This run uses the IHP SG13G2 PDK with a modified .lib file. The gates' delay, capacitance and power values were changed, so the results differ from those of the original IHP SG13G2. The other PDK files (.lef, .gds, wire RC) are unchanged.

$ cat config.mk
export PLATFORM = ihp-sg13g2
export DESIGN_NAME = step_pulse_gen
export DESIGN_NICKNAME = d
export VERILOG_FILES = /design/src/rtl/step_pulse_gen.sv
export SDC_FILE = /design/constraint.sdc
export NUM_CORES = 1
export LEC_CHECK = 0
export BUFFER_PORTS_ARGS = -buffer_cell sg13g2_buf_2
export CAP_MARGIN = 15
export CORE_UTILIZATION = 65
export DETAILED_ROUTE_END_ITERATION = 8
export GPL_TIMING_DRIVEN = 0
export LIB_FILES = /design/modified/sg13g2_stdcell_typ_1p20V_25C.lib
export PLACE_DENSITY = 0.86
export RECOVER_POWER = 100
export SETUP_SLACK_MARGIN = 0.3
export SLEW_MARGIN = 40
export SYNTH_ARGS = -nofsm -noshare
export SYNTH_HDL_FRONTEND = slang
export SYNTH_SLANG_ARGS = --single-unit
$ cat constraint.sdc
create_clock -name clk -period 6.6 [get_ports clk]
set_input_delay 1.32 -clock clk [delete_from_list [all_inputs] [get_ports clk]]
set_output_delay 1.32 -clock clk [all_outputs]
set_load 0.02 [all_outputs]
$ cat src/rtl/step_pulse_gen.sv
// step_pulse_gen: one-axis STEP/DIR pulse train generator.
// Turns a latched timing set (N, nn, t0, tna, delta) into a trapezoidal
// (or triangular) step profile: accelerate from t0 toward tna, cruise,
// then decelerate back toward t0, emitting exactly N steps.
//
// Ports:
//   clk, reset (async, active-low)
//   start, params_valid   move request / parameter set valid
//   params[0:4]           N, nn, t0, tna, delta (32-bit unsigned)
//   dir_in, abort         direction (latched on accept), stop after current step
//   set_pos, pos_value    position preload (only with STEP_POSITION_EN)
//   step, dir             driver pins
//   busy, done            move in progress / one-cycle completion pulse
//   steps_done, position  step count of current/last move, absolute position
//
// Optional feature: define STEP_POSITION_EN to build the position counter;
// otherwise position is tied to zero.
module step_pulse_gen #(
    parameter int unsigned PULSE_WIDTH = 50,
    parameter int unsigned MIN_PERIOD  = 100
) (
    input  logic               clk,
    input  logic               reset,
    input  logic               start,
    input  logic               params_valid,
    input  logic [31:0]        params [0:4],
    input  logic               dir_in,
    input  logic               abort,
    input  logic               set_pos,
    input  logic [31:0]        pos_value,
    output logic               step,
    output logic               dir,
    output logic               busy,
    output logic               done,
    output logic [31:0]        steps_done,
    output logic signed [31:0] position
);
    localparam int unsigned W = 32;
    localparam logic [W-1:0] PW   = W'(PULSE_WIDTH);
    localparam logic [W-1:0] MINP = W'(MIN_PERIOD);

    typedef enum logic [2:0] {IDLE, LOAD, HI, LO, DONE, WAIT_REL} state_t;
    typedef enum logic [1:0] {PH_ACCEL, PH_CRUISE, PH_DECEL} phase_t;

    state_t state, state_d;
    phase_t phase, phase_n;

    logic [W-1:0] n_r, nn_r, t0_r, tna_r, delta_r;
    logic [W-1:0] period, cnt, grp, accel_steps;
    logic         abort_seen;

    logic         accept_c, step_end_c;
    logic [W-1:0] t0_eff, floor_p, sd_inc, acc_inc, grp_inc, grp_n, period_n, dec;
    logic [W:0]   sum;
    logic         grp_wrap;

    // Effective period limits after applying the global floor
    assign t0_eff  = (t0_r  > MINP) ? t0_r  : MINP;
    assign floor_p = (tna_r > MINP) ? tna_r : MINP;
    assign accept_c = (state == IDLE) && start && params_valid;

    // Next-state logic
    always_comb begin
        state_d    = state;
        step_end_c = 1'b0;
        case (state)
            IDLE:     if (accept_c) state_d = (params[0] == '0) ? DONE : LOAD;
            LOAD:     state_d = HI;
            HI:       if (cnt == PW - W'(1)) state_d = LO;
            LO: begin
                if (cnt == period - PW - W'(1)) begin
                    step_end_c = 1'b1;
                    state_d = (sd_inc == n_r || abort_seen || abort) ? DONE : HI;
                end
            end
            DONE:     state_d = WAIT_REL;
            WAIT_REL: if (!start) state_d = IDLE;
            default:  state_d = IDLE;
        endcase
    end

    // Profile update applied at the end of each completed step
    always_comb begin
        sd_inc   = steps_done + W'(1);
        acc_inc  = (phase == PH_ACCEL) ? accel_steps + W'(1) : accel_steps;
        grp_inc  = grp + W'(1);
        grp_wrap = (nn_r != '0) && (grp_inc == nn_r);
        grp_n    = grp_wrap ? '0 : grp_inc;
        period_n = period;
        phase_n  = phase;
        dec      = (period > delta_r) ? period - delta_r : '0;
        sum      = {1'b0, period} + {1'b0, delta_r};
        if (grp_wrap) begin
            if (phase == PH_ACCEL) begin
                period_n = (dec > floor_p) ? dec : floor_p;
                if (period_n == floor_p) phase_n = PH_CRUISE;
            end else if (phase == PH_DECEL) begin
                period_n = (sum > {1'b0, t0_eff}) ? t0_eff : sum[W-1:0];
            end
        end
        // Decel entry is judged after the accel update of the same step
        if (phase_n != PH_DECEL && (n_r - sd_inc) <= acc_inc) begin
            phase_n = PH_DECEL;
            grp_n   = '0;
        end
    end

    // State register and registered FSM outputs
    always_ff @(posedge clk or negedge reset) begin
        if (!reset) begin
            state <= IDLE;
            step  <= 1'b0;
            busy  <= 1'b0;
            done  <= 1'b0;
        end else begin
            state <= state_d;
            step  <= (state_d == HI);
            busy  <= (state_d == LOAD) || (state_d == HI) || (state_d == LO);
            done  <= (state_d == DONE);
        end
    end

    // Move parameters, timing counter and profile state
    always_ff @(posedge clk or negedge reset) begin
        if (!reset) begin
            n_r         <= '0;
            nn_r        <= '0;
            t0_r        <= '0;
            tna_r       <= '0;
            delta_r     <= '0;
            dir         <= 1'b0;
            period      <= '0;
            cnt         <= '0;
            grp         <= '0;
            accel_steps <= '0;
            steps_done  <= '0;
            phase       <= PH_CRUISE;
            abort_seen  <= 1'b0;
        end else begin
            cnt <= (state_d != state) ? '0 : cnt + W'(1);
            if (accept_c) begin
                n_r     <= params[0];
                nn_r    <= params[1];
                t0_r    <= params[2];
                tna_r   <= params[3];
                delta_r <= params[4];
                dir     <= dir_in;
                if (params[0] == '0) steps_done <= '0;
            end
            if (state == LOAD) begin
                period      <= t0_eff;
                steps_done  <= '0;
                grp         <= '0;
                accel_steps <= '0;
                phase <= (nn_r != '0 && delta_r != '0 && t0_r > tna_r) ? PH_ACCEL : PH_CRUISE;
            end
            if (step_end_c) begin
                steps_done  <= sd_inc;
                accel_steps <= acc_inc;
                grp         <= grp_n;
                period      <= period_n;
                phase       <= phase_n;
            end
            // Abort is remembered for the whole step it arrives in
            if (state_d == HI && state != HI)
                abort_seen <= 1'b0;
            else if ((state == HI || state == LO) && abort)
                abort_seen <= 1'b1;
        end
    end

`ifdef STEP_POSITION_EN
    // Absolute position; a preload wins over a simultaneous step
    always_ff @(posedge clk or negedge reset) begin
        if (!reset)
            position <= '0;
        else if (set_pos)
            position <= $signed(pos_value);
        else if (step_end_c)
            position <= dir ? position + 32'sd1 : position - 32'sd1;
    end
`else
    logic unused_pos;
    assign unused_pos = ^{set_pos, pos_value};
    assign position   = '0;
`endif

endmodule

$ cat ihp-sg13g2_excerpts/config.mk
# Some lines of ihp-sg13g2/config.mk
# The design's config.mk overrides what is set with ?=.
export DONT_USE_CELLS += \
sg13g2_lgcp_1 \
sg13g2_sighold \
sg13g2_slgcp_1 \
sg13g2_dfrbp_2
export IO_PLACER_V ?= Metal2
export IO_PLACER_H ?= Metal3
export MIN_ROUTING_LAYER    ?= Metal2
export MAX_ROUTING_LAYER    ?= Metal5
$ cat ihp-sg13g2_excerpts/tech.lef
# Some lines of ihp-sg13g2/lef/sg13g2_tech.lef
LAYER Metal1
  TYPE ROUTING ;
  DIRECTION HORIZONTAL ;
  PITCH 0.42 ;
  WIDTH 0.16 ;
END Metal1
LAYER Metal2
  TYPE ROUTING ;
  DIRECTION VERTICAL ;
  PITCH 0.48 ;
  WIDTH 0.20 ;
END Metal2
LAYER Metal3
  TYPE ROUTING ;
  DIRECTION HORIZONTAL ;
  PITCH 0.42 ;
  WIDTH 0.20 ;
END Metal3
LAYER Metal4
  TYPE ROUTING ;
  DIRECTION VERTICAL ;
  PITCH 0.48 ;
  WIDTH 0.20 ;
END Metal4
LAYER Metal5
  TYPE ROUTING ;
  DIRECTION HORIZONTAL ;
  PITCH 0.42 ;
  WIDTH 0.20 ;
END Metal5
# Some lines of ihp-sg13g2/lef/sg13g2_stdcell.lef
SITE CoreSite
  CLASS CORE ;
  SIZE 0.48 BY 3.78 ;
END CoreSite
$ cat ihp-sg13g2_excerpts/setRC.tcl
# Some lines of ihp-sg13g2/setRC.tcl
# Resistance in kohm and capacitance in pF, per um of wire. Final timing uses extracted values instead.
set_layer_rc -layer Metal2 -resistance 2.53519E-03 -capacitance 1.69121E-04
set_layer_rc -layer Metal3 -resistance 1.54329E-03 -capacitance 1.82832E-04
set_layer_rc -layer Metal4 -resistance 6.31424E-04 -capacitance 1.66454E-04
set_layer_rc -layer Metal5 -resistance 6.84051E-04 -capacitance 8.57431E-05
set_wire_rc -signal -resistance 2.07259E-03 -capacitance 1.73072E-04
set_wire_rc -clock -resistance 2.48603E-03 -capacitance 1.44812E-04
$ cat ihp-sg13g2_excerpts/modified/cells.lib
/* modified .lib: these are not the original PDK's values */
/* Excerpt of the modified library that the flow read. It holds, for a selection of cell families,
   the type with the most instances after synthesis of run 1. It also covers part of the worst setup
   path after synthesis of run 1. Some of that path's arcs have their delay table, with only the
   index points near the path's slews and loads. Where several tables fit an arc's edges, the
   slowest sets its delay; tables that set no delay on this path are left out. Further tables are
   examples, with their first few index points only. Everything else is left out. */
/* /design/modified/sg13g2_stdcell_typ_1p20V_25C.lib (modified) */
library (sg13g2_stdcell_typ_1p20V_25C) {
  delay_model : table_lookup;
  capacitive_load_unit (1,pf);
  leakage_power_unit : "1pW";
  time_unit : "1ns";
  voltage_unit : "1V";
  nom_voltage : 1.2;
  power_lut_template (POWER_7x7ds1) {
    variable_1 : input_transition_time;
    variable_2 : total_output_net_capacitance;
  }
  lu_table_template (TIMING_DELAY_7x7ds1) {
    variable_1 : input_net_transition;
    variable_2 : total_output_net_capacitance;
  }
  power_lut_template (passive_POWER_7x1ds1) {
    variable_1 : input_transition_time;
  }
  cell (sg13g2_a21o_1) {
    area : 12.7008;
    pin (X) {
      direction : "output";
      function : "((A1*A2)+B1)";
      timing () {
        related_pin : "A1";
        timing_sense : positive_unate;
        timing_type : combinational;
        when : "!B1";
        cell_rise (TIMING_DELAY_7x7ds1) {
          index_1 ("0.0186, 0.0966");
          index_2 ("0.001, 0.0234, 0.039");
          values ( \
            "0.092884, 0.174179, 0.224794", \
            "0.134139, 0.215578, 0.266169" \
          );
        }
      }
    }
    pin (A1) {
      direction : "input";
      capacitance : 0.00320674;
    }
    pin (A2) {
      direction : "input";
      capacitance : 0.00331266;
    }
    pin (B1) {
      direction : "input";
      capacitance : 0.00310532;
    }
  }
  cell (sg13g2_a21oi_1) {
    area : 9.072;
    cell_leakage_power : 75.5548;
    pin (Y) {
      direction : "output";
      function : "!((A1*A2)+B1)";
    }
    pin (A1) {
      direction : "input";
      capacitance : 0.00355643;
    }
    pin (A2) {
      direction : "input";
      capacitance : 0.0035984;
    }
    pin (B1) {
      direction : "input";
      capacitance : 0.00339638;
    }
  }
  cell (sg13g2_and2_1) {
    area : 9.072;
    cell_leakage_power : 71.5572;
    pin (X) {
      direction : "output";
      function : "(A*B)";
    }
    pin (A) {
      direction : "input";
      capacitance : 0.00279682;
    }
    pin (B) {
      direction : "input";
      capacitance : 0.00278973;
    }
  }
  cell (sg13g2_and4_1) {
    area : 14.5152;
    pin (X) {
      direction : "output";
      function : "(A*B*C*D)";
      timing () {
        related_pin : "B";
        timing_sense : positive_unate;
        timing_type : combinational;
        cell_rise (TIMING_DELAY_7x7ds1) {
          index_1 ("0.0186, 0.0966");
          index_2 ("0.001, 0.0234");
          values ( \
            "0.164582, 0.271928", \
            "0.202589, 0.310303" \
          );
        }
      }
    }
    pin (A) {
      direction : "input";
      capacitance : 0.00260675;
    }
    pin (B) {
      direction : "input";
      capacitance : 0.00274537;
    }
    pin (C) {
      direction : "input";
      capacitance : 0.00274031;
    }
    pin (D) {
      direction : "input";
      capacitance : 0.00274907;
    }
  }
  cell (sg13g2_buf_1) {
    area : 7.2576;
    cell_leakage_power : 61.7775;
    pin (X) {
      direction : "output";
      function : "A";
      internal_power () {
        related_pin : "A";
        rise_power (POWER_7x7ds1) {
          index_1 ("0.0186, 0.0966");
          index_2 ("0.001, 0.0234, 0.039");
          values ( \
            "0.00640015, 0.00685935, 0.00684756", \
            "0.00609622, 0.0064726, 0.00655862" \
          );
        }
      }
    }
    pin (A) {
      direction : "input";
      capacitance : 0.00307821;
    }
  }
  cell (sg13g2_buf_8) {
    area : 23.5872;
    pin (X) {
      direction : "output";
      function : "A";
      timing () {
        related_pin : "A";
        timing_sense : positive_unate;
        timing_type : combinational;
        cell_rise (TIMING_DELAY_7x7ds1) {
          index_1 ("0.0186, 0.0966, 0.174, 0.3294");
          index_2 ("0.001, 0.1872, 0.312");
          values ( \
            "0.0446963, 0.102969, 0.138062", \
            "0.0749428, 0.134156, 0.16913", \
            "0.0946208, 0.155405, 0.190304", \
            "0.123075, 0.18743, 0.222046" \
          );
        }
      }
    }
    pin (A) {
      direction : "input";
      capacitance : 0.0116495;
    }
  }
  cell (sg13g2_dfrbpq_1) {
    area : 48.9888;
    cell_leakage_power : 280.784;
    pin (Q) {
      direction : "output";
      function : "IQ";
      timing () {
        related_pin : "CLK";
        timing_sense : non_unate;
        timing_type : rising_edge;
        cell_rise (TIMING_DELAY_7x7ds1) {
          index_1 ("0.0186, 0.0966, 0.174");
          index_2 ("0.0234, 0.039, 0.0648");
          values ( \
            "0.1994, 0.238385, 0.303068", \
            "0.233732, 0.272821, 0.337181", \
            "0.256725, 0.295804, 0.360155" \
          );
        }
      }
    }
    pin (CLK) {
      direction : "input";
      capacitance : 0.0026312;
      internal_power () {
        rise_power (passive_POWER_7x1ds1) {
          index_1 ("0.0186, 0.0966");
          values ( \
            "0.0129248, 0.0124728" \
          );
        }
      }
    }
    pin (D) {
      direction : "input";
      capacitance : 0.00134864;
    }
    pin (RESET_B) {
      direction : "input";
      capacitance : 0.00483233;
    }
    ff (IQ,IQN) {
      clear : "RESET_B'";
      clocked_on : "CLK";
      next_state : "D";
    }
  }
  cell (sg13g2_inv_1) {
    area : 5.4432;
    cell_leakage_power : 35.2818;
    pin (Y) {
      direction : "output";
      function : "!(A)";
      timing () {
        related_pin : "A";
        timing_sense : negative_unate;
        timing_type : combinational;
        cell_rise (TIMING_DELAY_7x7ds1) {
          index_1 ("0.0186, 0.0966, 0.174");
          index_2 ("0.001, 0.0234, 0.039");
          values ( \
            "0.0205647, 0.0848969, 0.128137", \
            "0.0398334, 0.127379, 0.172342", \
            "0.0494593, 0.16103, 0.211237" \
          );
        }
      }
    }
    pin (A) {
      direction : "input";
      capacitance : 0.00369901;
    }
  }
  cell (sg13g2_mux2_1) {
    area : 18.144;
    cell_leakage_power : 100.999;
    pin (X) {
      direction : "output";
      function : "(!S*A0)+(S*A1)";
      timing () {
        related_pin : "A0";
        timing_sense : positive_unate;
        timing_type : combinational;
        cell_rise (TIMING_DELAY_7x7ds1) {
          index_1 ("0.0186, 0.0966");
          index_2 ("0.001, 0.0234, 0.039");
          values ( \
            "0.0590995, 0.111927, 0.145133", \
            "0.0856657, 0.138743, 0.172021" \
          );
        }
      }
    }
    pin (A0) {
      direction : "input";
      capacitance : 0.00261372;
    }
    pin (A1) {
      direction : "input";
      capacitance : 0.00271153;
    }
    pin (S) {
      direction : "input";
      capacitance : 0.00474729;
    }
  }
  cell (sg13g2_nand2_1) {
    area : 7.2576;
    cell_leakage_power : 43.0602;
    pin (Y) {
      direction : "output";
      function : "!(A*B)";
    }
    pin (A) {
      direction : "input";
      capacitance : 0.00398258;
    }
    pin (B) {
      direction : "input";
      capacitance : 0.00410981;
    }
  }
  cell (sg13g2_nand4_1) {
    area : 10.8864;
    pin (Y) {
      direction : "output";
      function : "!(A*B*C*D)";
      timing () {
        related_pin : "B";
        timing_sense : negative_unate;
        timing_type : combinational;
        cell_fall (TIMING_DELAY_7x7ds1) {
          index_1 ("0.174, 0.3294");
          index_2 ("0.001, 0.0234");
          values ( \
            "0.138643, 0.373914", \
            "0.170602, 0.440194" \
          );
        }
      }
    }
    pin (A) {
      direction : "input";
      capacitance : 0.00396202;
    }
    pin (B) {
      direction : "input";
      capacitance : 0.00415427;
    }
    pin (C) {
      direction : "input";
      capacitance : 0.00418012;
    }
    pin (D) {
      direction : "input";
      capacitance : 0.00413909;
    }
  }
  cell (sg13g2_nor2_1) {
    area : 7.2576;
    cell_leakage_power : 47.2664;
    pin (Y) {
      direction : "output";
      function : "!(A+B)";
    }
    pin (A) {
      direction : "input";
      capacitance : 0.00285824;
    }
    pin (B) {
      direction : "input";
      capacitance : 0.00274392;
    }
  }
  cell (sg13g2_nor3_2) {
    area : 16.3296;
    pin (Y) {
      direction : "output";
      function : "!(A+B+C)";
      timing () {
        related_pin : "C";
        timing_sense : negative_unate;
        timing_type : combinational;
        cell_rise (TIMING_DELAY_7x7ds1) {
          index_1 ("0.0186, 0.0966, 0.174, 0.3294");
          index_2 ("0.001, 0.0468, 0.078");
          values ( \
            "0.0361124, 0.19775, 0.304792", \
            "0.0542314, 0.220614, 0.328215", \
            "0.0653571, 0.244489, 0.352046", \
            "0.0806426, 0.29079, 0.40161" \
          );
        }
      }
    }
    pin (A) {
      direction : "input";
      capacitance : 0.00541411;
    }
    pin (B) {
      direction : "input";
      capacitance : 0.00540669;
    }
    pin (C) {
      direction : "input";
      capacitance : 0.00523754;
    }
  }
  cell (sg13g2_o21ai_1) {
    area : 9.072;
    cell_leakage_power : 50.656;
    pin (Y) {
      direction : "output";
      function : "!((A1+A2)*B1)";
      timing () {
        related_pin : "A2";
        timing_sense : negative_unate;
        timing_type : combinational;
        cell_rise (TIMING_DELAY_7x7ds1) {
          index_1 ("0.0186, 0.0966, 0.174");
          index_2 ("0.001, 0.0234");
          values ( \
            "0.0742744, 0.274782", \
            "0.11163, 0.32003", \
            "0.137848, 0.36423" \
          );
        }
      }
      internal_power () {
        related_pin : "B1";
        rise_power (POWER_7x7ds1) {
          index_1 ("0.0186, 0.0966, 0.174");
          index_2 ("0.001, 0.0234");
          values ( \
            "0.00220946, 0.00287948", \
            "0.00200937, 0.00257155", \
            "0.00220282, 0.00238282" \
          );
        }
      }
    }
    pin (A1) {
      direction : "input";
      capacitance : 0.00407958;
    }
    pin (A2) {
      direction : "input";
      capacitance : 0.00404213;
    }
    pin (B1) {
      direction : "input";
      capacitance : 0.00388365;
    }
  }
  cell (sg13g2_or2_1) {
    area : 9.072;
    cell_leakage_power : 56.2985;
    pin (X) {
      direction : "output";
      function : "(A+B)";
      timing () {
        related_pin : "A";
        timing_sense : positive_unate;
        timing_type : combinational;
        cell_rise (TIMING_DELAY_7x7ds1) {
          index_1 ("0.0186, 0.0966, 0.174");
          index_2 ("0.001, 0.0234, 0.039");
          values ( \
            "0.0479117, 0.10399, 0.140908", \
            "0.0795008, 0.136024, 0.172987", \
            "0.0998725, 0.157134, 0.194063" \
          );
        }
      }
    }
    pin (A) {
      direction : "input";
      capacitance : 0.00333281;
    }
    pin (B) {
      direction : "input";
      capacitance : 0.00310111;
    }
  }
  cell (sg13g2_tielo) {
    area : 7.2576;
    cell_leakage_power : 46.8569;
    pin (L_LO) {
      direction : "output";
      function : "0";
    }
  }
  cell (sg13g2_xnor2_1) {
    area : 14.5152;
    cell_leakage_power : 87.6452;
    pin (Y) {
      direction : "output";
      function : "!(A^B)";
      timing () {
        related_pin : "B";
        timing_sense : positive_unate;
        timing_type : combinational;
        when : "A";
        cell_rise (TIMING_DELAY_7x7ds1) {
          index_1 ("0.0966, 0.174");
          index_2 ("0.001, 0.0234");
          values ( \
            "0.13043, 0.219261", \
            "0.158183, 0.248175" \
          );
        }
      }
      timing () {
        related_pin : "B";
        timing_sense : non_unate;
        timing_type : combinational;
        cell_rise (TIMING_DELAY_7x7ds1) {
          index_1 ("0.0966, 0.174");
          index_2 ("0.001, 0.0234");
          values ( \
            "0.0980708, 0.28109", \
            "0.121143, 0.325646" \
          );
        }
      }
    }
    pin (A) {
      direction : "input";
      capacitance : 0.00624019;
    }
    pin (B) {
      direction : "input";
      capacitance : 0.00564802;
    }
  }
}
The following results are with the modified .lib, not the original.
# Cells and area after synthesis of run 1, for the excerpt's cell types
# cell n area_um2
set synth_cells_by_type {}
lappend synth_cells_by_type {o21ai_1 481 4363.6}
lappend synth_cells_by_type {buf_1 458 3324.0}
lappend synth_cells_by_type {nand2_1 457 3316.7}
lappend synth_cells_by_type {nor2_1 429 3113.5}
lappend synth_cells_by_type {dfrbpq_1 330 16166.3}
lappend synth_cells_by_type {a21oi_1 277 2512.9}
lappend synth_cells_by_type {xnor2_1 220 3193.3}
lappend synth_cells_by_type {inv_1 196 1066.9}
lappend synth_cells_by_type {mux2_1 134 2431.3}
lappend synth_cells_by_type {a21o_1 125 1587.6}
lappend synth_cells_by_type {and2_1 114 1034.2}
lappend synth_cells_by_type {nand4_1 103 1121.3}
lappend synth_cells_by_type {or2_1 64 580.6}
lappend synth_cells_by_type {and4_1 29 420.9}
lappend synth_cells_by_type {buf_8 6 141.5}
lappend synth_cells_by_type {nor3_2 2 32.7}
lappend synth_cells_by_type {tielo 1 7.3}
lappend synth_cells_by_type {{other types (21)} 1249 13704.9}
lappend synth_cells_by_type {total 4675 58119.6}

# Cell delays on the worst setup path before layout of run 1
# OpenSTA, ideal clock, no wires.
dict set report synth_path_start {
  kind {reg-to-reg}
  launch_clk_at_ns 0.0000
}
# cell pins edges in_slew_ns fanout load_pF arc_delay_ns out_arrival_ns
set synth_arcs {}
lappend synth_arcs {dfrbpq_1 {CLK to Q} {rise to rise} 0.0000 3 0.0361 0.2230 0.2230}
lappend synth_arcs {buf_8 {A to X} {rise to rise} 0.1387 10 0.0443 0.0996 0.3226}
lappend synth_arcs {and4_1 {B to X} {rise to rise} 0.0322 1 0.0052 0.1916 0.5142}
lappend synth_arcs {buf_4 {A to X} {rise to rise} 0.0612 3 0.0322 0.0955 0.6097}
lappend synth_arcs {buf_16 {A to X} {rise to rise} 0.0401 10 0.0461 0.0602 0.6699}
lappend synth_arcs {nand3_1 {A to Y} {rise to fall} 0.0211 3 0.0104 0.1225 0.7924}
lappend synth_arcs {nor3_2 {C to Y} {fall to rise} 0.1333 5 0.0184 0.1251 0.9175}
lappend synth_arcs {xnor2_1 {B to Y} {rise to rise} 0.1264 1 0.0057 0.1598 1.0773}
lappend synth_arcs {xnor2_1 {B to Y} {rise to rise} 0.1207 3 0.0136 0.2116 1.2889}
lappend synth_arcs {nand4_1 {B to Y} {rise to fall} 0.1961 1 0.0030 0.1650 1.4538}
lappend synth_arcs {a21o_1 {B1 to X} {fall to fall} 0.1118 1 0.0048 0.1591 1.6129}
lappend synth_arcs {buf_4 {A to X} {fall to fall} 0.0394 7 0.0237 0.0706 1.6835}
lappend synth_arcs {{[5 not listed]} - - - - - - -}
lappend synth_arcs {a21o_1 {A2 to X} {fall to fall} 0.0753 2 0.0068 0.1612 2.4822}
lappend synth_arcs {o21ai_1 {A1 to Y} {fall to rise} 0.0448 1 0.0040 0.1239 2.6061}
lappend synth_arcs {o21ai_1 {B1 to Y} {rise to fall} 0.1116 1 0.0038 0.0867 2.6928}
lappend synth_arcs {o21ai_1 {A2 to Y} {fall to rise} 0.0649 2 0.0086 0.1658 2.8586}
lappend synth_arcs {nand3_1 {B to Y} {rise to fall} 0.1583 1 0.0035 0.1322 2.9908}
lappend synth_arcs {a221oi_1 {B2 to Y} {fall to rise} 0.0845 1 0.0052 0.1954 3.1862}
lappend synth_arcs {buf_4 {A to X} {rise to rise} 0.1577 6 0.0225 0.1233 3.3095}
lappend synth_arcs {a21o_1 {A1 to X} {rise to rise} 0.0363 1 0.0118 0.1416 3.4511}
lappend synth_arcs {buf_8 {A to X} {rise to rise} 0.0727 10 0.0609 0.0846 3.5358}
lappend synth_arcs {buf_8 {A to X} {rise to rise} 0.0362 10 0.0657 0.0718 3.6076}
lappend synth_arcs {a21oi_2 {B1 to Y} {rise to fall} 0.0370 1 0.0030 0.0314 3.6390}
lappend synth_arcs {a21o_1 {B1 to X} {fall to fall} 0.0468 1 0.0014 0.1183 3.7573}
dict set report synth_path_end {
  t_arrival_ns 3.7573
  required_ns 6.4918
  slack_ns 2.7345
}

The following results are with the modified .lib, not the original.
==> impl_metrics.yaml, run 1 <==
grt:
  grt_pass1_vias: 34270
  grt_pass1_wl_um: 252000
  grt_antenna_before_repair: 0
  grt_max_degree: 9
  grt.total_usage_pct: 19.39
  grt-ovfl-total: 0
placed_design:
  numPortBuffers: 201
  hpwlAfterDp_um: 137800
  routabilityCongestion: 0.5886
  post-place-ws_ns: 0.8720
finish:
  final_nets: 5425
  antenna_cells: 0
  regArea_mm2: 0.01617
  utilization_pct: 73.20
  final_layout_size_suffix_gt1_share_pct: 6.825
  fill_cells: 4406
  multi_input_comb_area_mm2: 0.03586
  final_common_cell: "buf_1"
  final_cell_mix: "782 x buf_1, 481 x o21ai_1, 457 x nand2_1, 429 x nor2_1, 330 x dfrbpq_1"
  syn_to_final_growth_pct: 10.87
routing:
  dr.pass1.iters: 5
  wl_per_cell_um: 32.71
  antenna_left: 0
  finalWirelength_um: 171100
  vias: 37110
  via_per_inst: 7.094
  drt_iter0_drc: 4049
  route.detailed.drc: 0
power_and_ir_drop:
  power_w: 0.01778
  cellPowerDensity_mw_per_mm2: 275.9
  p_seq_share_pct: 25.4
  comb_power_share_pct: 62.4
  power_switching_w: 0.007967
  power.share.switching_pct: 44.81
  peakVddDrop_uv: 12990
  p_leak_nw: 1230
  clkPwrFrac_pct: 12.1
  p_int_w: 0.009811
setup_path:
  ff2ff_path_depth: 23
  critPathBufInv: 6
  crit-reg2reg-launch: "period[11]"
  startpoint: "period[11]"
  end_kind: "flop"
  path_cells: "buf_4 -> buf_1 -> xor2_1 -> nand4_1 -> nor4_1 -> nand4_1 -> nand3_1 -> buf_1 -> xnor2_1 -> xnor2_1 -> a221oi_1 -> nand4_1 -> nor4_1 -> nand4_1 -> nand4_1 -> a221oi_1 -> a21o_1 -> a21oi_1 -> buf_1 -> buf_1 -> buf_1 -> a21oi_1 -> a21oi_1"
  crit_family: "simple AND/OR/NAND/NOR gates"
  rr_endpoint: "period[23]"
  slowest_stage: "nand4_1"
  path_max_fanout: 8
  worst_ep_required_time_ns: 6.71
  cp.arrival_ns: 6.26
  crit_path_end: "period[23]"
  rrSetupSlack_ns: 0.45
  critical_path_class: "reg2reg"
  worst_path_largest_cell_delay_ns: 0.61
  startpoint_type: "flop"
  cp_num_cells: 23
sta:
  maxSlewViolCount: 0
  timing.setup.tns_ns: 0
  finClkSkew_ns: 0.009650
  worstMarginPinSlew_ns: 0.6311
  hold_viol_final: 0
  setup_ws_ns: 0.4510
  finalCritPeriodShare_pct: 93.17
  slew_headroom_pct: 74.83
  drv_fanout: 0
  rsz0062_at_grt: "no"
  finalSetupViolCount: 0
  final.min_clock_period_ns: 6.149
  fmax_ghz: 0.1626
floorplan:
  die_x_um: 334.0
  die_h_um: 334.0
  start_util_pct: 66.03
  dieArea_mm2: 0.1116
  core_mm2: 0.08803
  rows: 78
  ioPinCount: 267
  taps: 0
synth:
  synth_ff_type: "dfrbpq_1"
  synth_cell_type_count: 38
  syn_avg_cell_area_um2: 12.43
  yosysSeqAreaShare_pct: 27.82
  synthesis.instances: 4675
  netlist_area_mm2: 0.05812
  yosys_warnings: 1
  ys_seq_elements: 330
cts:
  clock_latency_ns: 0.25
  cts-root-buf: "buf_16"
  hold_buffers: 0
  tritoncts: "done"
  clk_path_buf_depth: 3
  cts_made_buffers: 51
  clkSinkCount: 330
  clk_pin_slew_worst_paths_ns: 0.02
  h-tree-depth: 3
run:
  max-cap-violations: 0
hold_path:
  hold_path.class: "reg2reg"
status:
  status: "complete, no violations"
==> cells in the mapped netlist (22+ instances only) <==
| cell type | number | area, um2 |
|---|---|---|
| or2_1 | 64 | 580.6 |
| a21oi_2 | 22 | 319.3 |
| nor4_1 | 125 | 1361 |
| nor3_1 | 150 | 1361 |
| o21ai_1 | 481 | 4364 |
| nand2b_1 | 145 | 1315 |
| nand2_1 | 457 | 3317 |
| a21o_1 | 125 | 1588 |
| or4_1 | 23 | 333.8 |
| and2_1 | 114 | 1034 |
| and4_1 | 29 | 420.9 |
| a22oi_1 | 77 | 835.3 |
| buf_1 | 458 | 3324 |
| mux2_1 | 134 | 2431 |
| buf_4 | 35 | 508.0 |
| a221oi_1 | 99 | 1437 |
| dfrbpq_1 | 330 | 16170 |
| and3_1 | 44 | 558.8 |
| inv_1 | 196 | 1067 |
| nor2_1 | 429 | 3114 |
| nand3_1 | 191 | 1733 |
| buf_2 | 95 | 861.8 |
| nand4_1 | 103 | 1121 |
| xor2_1 | 107 | 1553 |
| or3_1 | 24 | 304.8 |
| nor2b_1 | 74 | 671.3 |
| a21oi_1 | 277 | 2513 |
| nand3b_1 | 25 | 317.5 |
| xnor2_1 | 220 | 3193 |
==> layer usage <==
metal / global-route usage (%) / vias to the layer above / routed length, um
Metal2: 43.56 / 16950 / 69990
Metal3: 31.82 / 2682 / 77030
Metal1: - / 17260 / -
Metal4: 2.762 / 211 / 21110
Metal5: 0.6376 / - / 2977
==> how the worst min path moves through the flow <==
stage                          start         end  slack [ns]  cells past startpoint
final                            dir         dir        0.27                      1
after global placement           dir         dir        0.26                      1
after detailed placement         dir         dir        0.27                      1
after CTS                        dir         dir        0.27                      1
after floorplan           abort_seen  abort_seen        0.26                      2
after global routing             dir         dir        0.29                      1
==> power groups by stage <==
stage | combinational [W] | clock (W) | sequential, W
CTS | 0.0107 | 0.00213 | 0.00452
global route | 0.0118 | 0.00221 | 0.00456
floorplan | 0.00798 | 0 | 0.00450
detailed placement | 0.0106 | 0 | 0.00453
finish | 0.0111 | 0.00216 | 0.00452
global placement | 0.0101 | 0 | 0.00455
==> logic make-up (layout without fill, tap and decap cells) <==
| family | after synthesis | after routing | synth area share (%) |
|---|---|---|---|
| flops | 330 | 330 | 27.82 |
| mux | 134 | 134 | 4.183 |
| compound gates | 1081 | 1081 | 19.02 |
| simple gates | 2009 | 2009 | 30.48 |
| xor+xnor | 327 | 327 | 8.167 |
| other cells | 1 | 32 | 0.01249 |
| buf+inv | 793 | 1318 | 10.32 |
==> what timing repair did <==
| action | in CTS | in global routing |
|---|---|---|
| gates resized for setup | 0 | 0 |
| setup buffers | 0 | 2 |
| setup endpoints to repair | 0 | 2 |
==> state kept, by name (all words and copies together) (netlist names) <==
register,count
abort_seen,1
accel_steps,32
busy,1
cnt,32
delta_r,32
dir,1
done,1
grp,32
n_r,32
nn_r,32
period,32
phase,2
state,3
step,1
steps_done,32
t0_r,32
tna_r,32
==> worst reg2reg max path, stage by stage (launching register included) <==
cell and delay, ns:
dfrbpq_1 0.18, buf_4 0.11, buf_1 0.17, xor2_1 0.41, nand4_1 0.28, nor4_1 0.31, nand4_1 0.34, nand3_1 0.14
buf_1 0.16, xnor2_1 0.28, xnor2_1 0.15, a221oi_1 0.20, nand4_1 0.30, nor4_1 0.56, nand4_1 0.62, nand4_1 0.25
a221oi_1 0.26, a21o_1 0.20, a21oi_1 0.11, buf_1 0.23, buf_1 0.18, buf_1 0.26, a21oi_1 0.15, a21oi_1 0.18
==> per-stage QoR <==
step / instance area (um2) / std cells / hold slack [ns]
after floorplan: 58350 / 4706 / 0.2591
after global placement: 60170 / 4907 / 0.2621
after detailed placement: 62090 / 5171 / 0.2670
after CTS: 64680 / 5229 / 0.2744
after global routing: 64440 / 5231 / 0.2872
final: 64440 / 5231 / 0.2692
==> area by class of cell <==
cell class	count	area share, %
flip-flops and latches	330	25.09
inverters	197	1.667
repair buffers	467	5.722
clock buffers	57	4.012
plain buffers	596	7.490
multi-input cells	3551	55.64
tie cells	32	0.3604
clock inverters	1	0.01689
Power figures use the tool's default switching activity.
==> run 2: changes to the inputs <==
CORE_UTILIZATION = 40   (was 65)
PLACE_DENSITY = unset   (was 0.86)
The following results are with the modified .lib, not the original.
==> run 2 against run 1 <==
Fmax rose by 1.2%; global-route usage is 6.2 points lower; die area rose by 55%; utilization decreased by 28 points; final cell count hardly changed; setup slack better by 0.071 ns; sequential power about the same; clock skew rose by 0.0034 ns; sequential share of layout area is essentially flat; worst hold slack lost 0.0018 ns; critical path type unchanged; highest routed layer unchanged.
==> impl_metrics.yaml, run 2 (synthesis results as in run 1) <==
status:
  status: "complete, no violations"
cts:
  clkSinkCount: 330
  ctsResizeCount: 0
  cts-root-buf: "buf_16"
  tritoncts: "done"
  clk_pin_slew_worst_paths_ns: 0.02
  clock_latency_ns: 0.25
  postCtsSetupBuffers: 0
  hold_buffers: 0
  clk_path_buf_depth: 3
  h-tree-depth: 3
  cts_made_buffers: 51
routing:
  vias: 35710
  route.detailed.drc: 0
  dr.pass1.iters: 5
  finalWirelength_um: 181600
  drt_iter0_drc: 2801
  via_per_inst: 6.827
  antenna_left: 0
  wl_per_cell_um: 34.72
power_and_ir_drop:
  cellPowerDensity_mw_per_mm2: 276.4
  power_w: 0.01780
  peakVddDrop_uv: 14170
  p_leak_nw: 3998
floorplan:
  core_mm2: 0.1439
  rows: 100
  dieArea_mm2: 0.1732
  ioPinCount: 267
  taps: 0
  start_util_pct: 40.40
  die_h_um: 416.2
  die_x_um: 416.2
finish:
  antenna_cells: 0
  final_common_cell: "buf_1"
  final_nets: 5424
  syn_to_final_growth_pct: 10.80
  design_area_mm2: 0.06440
  final_layout_size_suffix_gt1_share_pct: 6.750
  fill_cells: 9142
  final_cell_mix: "785 x buf_1, 481 x o21ai_1, 458 x nand2_1, 429 x nor2_1, 330 x dfrbpq_1"
  regArea_mm2: 0.01617
  multi_input_comb_area_mm2: 0.03586
placed_design:
  hpwlAfterDp_um: 149500
  numPortBuffers: 201
  dpl-instance-area_mm2: 0.06209
  routabilityCongestion: 0.5602
  post-place-ws_ns: 0.8516
setup_path:
  cp.arrival_ns: 6.19
  end_kind: "flop"
  path_max_fanout: 8
  critical_path_class: "reg2reg"
  worst_ep_required_time_ns: 6.71
  startpoint_type: "flop"
sta:
  finClkSkew_ns: 0.01305
  timing.setup.tns_ns: 0
  finalSetupViolCount: 0
  drv_fanout: 0
  hold_viol_final: 0
  worstMarginPinSlew_ns: 0.6536
  setup_ws_ns: 0.5217
  fmax_ghz: 0.1645
  finalCritPeriodShare_pct: 92.10
  final.min_clock_period_ns: 6.078
  slew_headroom_pct: 73.93
  rsz0062_at_grt: "no"
  maxSlewViolCount: 0
grt:
  grt_max_degree: 9
  grt_pass1_vias: 34290
  grt.total_usage_pct: 13.20
  grt_pass1_wl_um: 261200
  grt_antenna_before_repair: 2
  grt-ovfl-total: 0
hold_path:
  hold_path.class: "reg2reg"
run:
  max-cap-violations: 0
-- run 2: area by class of cell --
cell class | instances | area share [%]
Buffer | 596 | 7.444
Clock buffer | 57 | 4.015
Clock inverter | 1 | 0.01690
Inverter | 197 | 1.668
Multi-Input combinational cell | 3551 | 55.68
Sequential cell | 330 | 25.10
Tie cell | 32 | 0.3606
Timing Repair Buffer | 466 | 5.711
-- run 2: path summary, 6_finish.rpt --
check	endpoint	from	cells after the start	slack (ns)
setup / recovery	period[19]	period[9]	24	0.52
hold / removal	dir	dir	1	0.27
setup reg to reg	period[19]	period[9]	24	0.52
hold reg to reg	dir	dir	1	0.27
max in group asynchronous	t0_r[15]	reset	6	4.12
min in group asynchronous	delta_r[9]	reset	2	1.51
-- run 2: routing by layer --
| layer | wire, um | part of all wire [%] | track usage [%] | vias to the layer above |
|---|---|---|---|---|
| Metal1 | - | - | - | 17290 |
| Metal2 | 77290 | 43 | 28.67 | 16550 |
| Metal3 | 87200 | 48 | 23.30 | 1727 |
| Metal4 | 14790 | 8.1 | 0.8542 | 131 |
| Metal5 | 2297 | 1.3 | 0.3534 | - |
-- run 2: critical path, cell delays in order, from the launching register on --
cell	delay (ns)
dfrbpq_1	0.15
buf_1	0.13
buf_1	0.21
xor2_1	0.44
nand4_1	0.27
nor4_1	0.36
nand4_1	0.39
nand3_1	0.24
buf_1	0.15
xnor2_1	0.29
xnor2_1	0.17
a221oi_1	0.16
nand4_1	0.26
nor4_1	0.47
nand4_1	0.46
nand4_1	0.23
a221oi_1	0.22
a21o_1	0.19
a21oi_1	0.09
buf_1	0.17
nand2_1	0.25
nand2_2	0.26
a221oi_1	0.16
a21oi_1	0.12
a21oi_1	0.09
-- run 2: where the power goes --
group	internal (W)	switching (W)	total [W]
combinational	0.00415	0.00693	0.0111
sequential	0.00425	0.000283	0.00453
clock	0.00141	0.000771	0.00219
-- run 2: through the flow --
stage | util [%] | hold WS [ns] | std cells
4_1_cts | 44.96 | 0.2716 | 5230
3_5_place_dp | 43.16 | 0.2670 | 5172
6_report | 44.76 | 0.2674 | 5230
3_3_place_gp | 41.82 | 0.2610 | 4907
2_1_floorplan | - | 0.2591 | 4706
5_1_grt | 44.76 | 0.2845 | 5230
==> run 3: changes to the inputs <==
==> constraint.sdc (replaced) <==
create_clock -name clk -period 6.6 [get_ports clk]
set_input_delay 0.33 -clock clk [delete_from_list [all_inputs] [get_ports clk]]
set_output_delay 0.33 -clock clk [all_outputs]
set_load 0.02 [all_outputs]
The following results are with the modified .lib, not the original.
==> run 3 against run 2 <==
Non-clock buffer count is the same; setup slack better by 0.039 ns; fmax rose by 0.65%; design area about the same; register-to-register slack improved by 0.04 ns; final cell count unchanged; die area unchanged; count of clock-buffer cells in the layout unchanged; sequential power is essentially flat; combinational power about the same; highest routed layer unchanged.
==> impl_metrics.yaml, run 3 (synthesis results as in run 1) <==
cts:
  tritoncts: "done"
  cts-root-buf: "buf_16"
  hold_buffers: 0
  clk_pin_slew_worst_paths_ns: 0.02
  postCtsSetupBuffers: 0
  clkSinkCount: 330
  h-tree-depth: 3
  clock_latency_ns: 0.25
  clk_path_buf_depth: 3
  cts_made_buffers: 51
  ctsResizeCount: 0
setup_path:
  rrSetupSlack_ns: 0.56
  startpoint_type: "flop"
  rr_endpoint: "period[19]"
  crit-reg2reg-launch: "period[9]"
  end_kind: "flop"
  startpoint: "period[9]"
  cp.arrival_ns: 6.15
  critical_path_class: "reg2reg"
  crit_path_end: "period[19]"
  ff2ff_path_depth: 24
  path_max_fanout: 8
  worst_ep_required_time_ns: 6.71
finish:
  final_layout_size_suffix_gt1_share_pct: 6.769
  final_cell_mix: "784 x buf_1, 481 x o21ai_1, 458 x nand2_1, 429 x nor2_1, 330 x dfrbpq_1"
  final_nets: 5424
  utilization_pct: 44.76
  antenna_cells: 0
  final_common_cell: "buf_1"
  syn_to_final_growth_pct: 10.80
grt:
  grt.total_usage_pct: 13.20
  grt_pass1_vias: 34290
  grt_pass1_wl_um: 261200
  grt_antenna_before_repair: 2
  grt_max_degree: 9
  grt-ovfl-total: 0
floorplan:
  start_util_pct: 40.40
  die_h_um: 416.2
  rows: 100
  taps: 0
  ioPinCount: 267
  die_x_um: 416.2
  core_mm2: 0.1439
  dieArea_mm2: 0.1732
hold_path:
  hold_path.class: "in2reg"
sta:
  slew_headroom_pct: 73.91
  timing.setup.tns_ns: 0
  maxSlewViolCount: 0
  rsz0062_at_grt: "no"
  final.min_clock_period_ns: 6.039
  worstMarginPinSlew_ns: 0.6543
  hold_viol_final: 0
  drv_fanout: 0
  finalSetupViolCount: 0
  finClkSkew_ns: 0.01293
  finalCritPeriodShare_pct: 91.50
  setup_ws_ns: 0.5609
  fmax_ghz: 0.1656
placed_design:
  post-place-ws_ns: 0.8516
  hpwlAfterDp_um: 149500
  routabilityCongestion: 0.5602
  numPortBuffers: 201
routing:
  vias: 35740
  antenna_left: 0
  via_per_inst: 6.833
  drt_iter0_drc: 2808
  route.detailed.drc: 0
  wl_per_cell_um: 34.71
  finalWirelength_um: 181500
  dr.pass1.iters: 5
run:
  max-cap-violations: 0
power_and_ir_drop:
  peakVddDrop_uv: 14180
  p_leak_nw: 3998
  cellPowerDensity_mw_per_mm2: 276.4
status:
  status: "complete, no violations"
## run 3: area by class of cell
cell class / count / area [um2]
inverter: 197 / 1074
clock buffer: 57 / 2586
tie: 32 / 232.2
sequential: 330 / 16170
buffer: 596 / 4794
multi-input combinational: 3551 / 35860
clock inverter: 1 / 10.89
fill: 9141 / 79480
timing repair buffer: 466 / 3680
## run 3: metrics by stage
step	cell area (um2)	std cells	hold WS, ns	power, W
floorplan	58350	4706	0.2591	0.01248
global route	64400	5230	0.1199	0.01871
global placement	60170	4907	0.2610	0.01489
CTS	64690	5230	0.1366	0.01752
finish	64400	5230	0.2277	0.01780
detailed placement	62090	5172	0.2670	0.01531
## run 3: worst min path at each step
stage | from | end | slack (ns) | cells past startpoint
after CTS | params[13] | delta_r[13] | 0.14 | 2
after detailed placement | dir | dir | 0.27 | 1
final | params[13] | delta_r[13] | 0.23 | 2
after global routing | params[100] | nn_r[4] | 0.12 | 2
after floorplan | abort_seen | abort_seen | 0.26 | 2
after global placement | dir | dir | 0.26 | 1
## run 3: critical path: stages, from the launching register on
cell      delay (ns)
dfrbpq_1        0.15
buf_1           0.13
buf_1           0.22
xor2_1          0.44
nand4_1         0.27
nor4_1          0.38
nand4_1         0.40
nand3_1         0.24
buf_1           0.15
xnor2_1         0.29
xnor2_1         0.16
a221oi_1        0.16
nand4_1         0.26
nor4_1          0.44
nand4_1         0.44
nand4_1         0.22
a221oi_1        0.21
a21o_1          0.19
a21oi_1         0.09
buf_1           0.17
nand2_1         0.24
nand2_2         0.26
a221oi_1        0.16
a21oi_1         0.12
a21oi_1         0.09
## run 3: per-layer routing
| metal | part of all wire, % | wire, um | track usage (%) |
|---|---|---|---|
| Metal5 | 1.2 | 2236 | 0.3534 |
| Metal4 | 8.2 | 14810 | 0.8542 |
| Metal3 | 48 | 87240 | 23.30 |
| Metal2 | 43 | 77240 | 28.67 |
## run 3: power by group
group | internal (W) | total [W] | switching (W)
sequential | 0.00425 | 0.00453 | 0.000283
clock | 0.00141 | 0.00219 | 0.000772
combinational | 0.00415 | 0.0111 | 0.00694
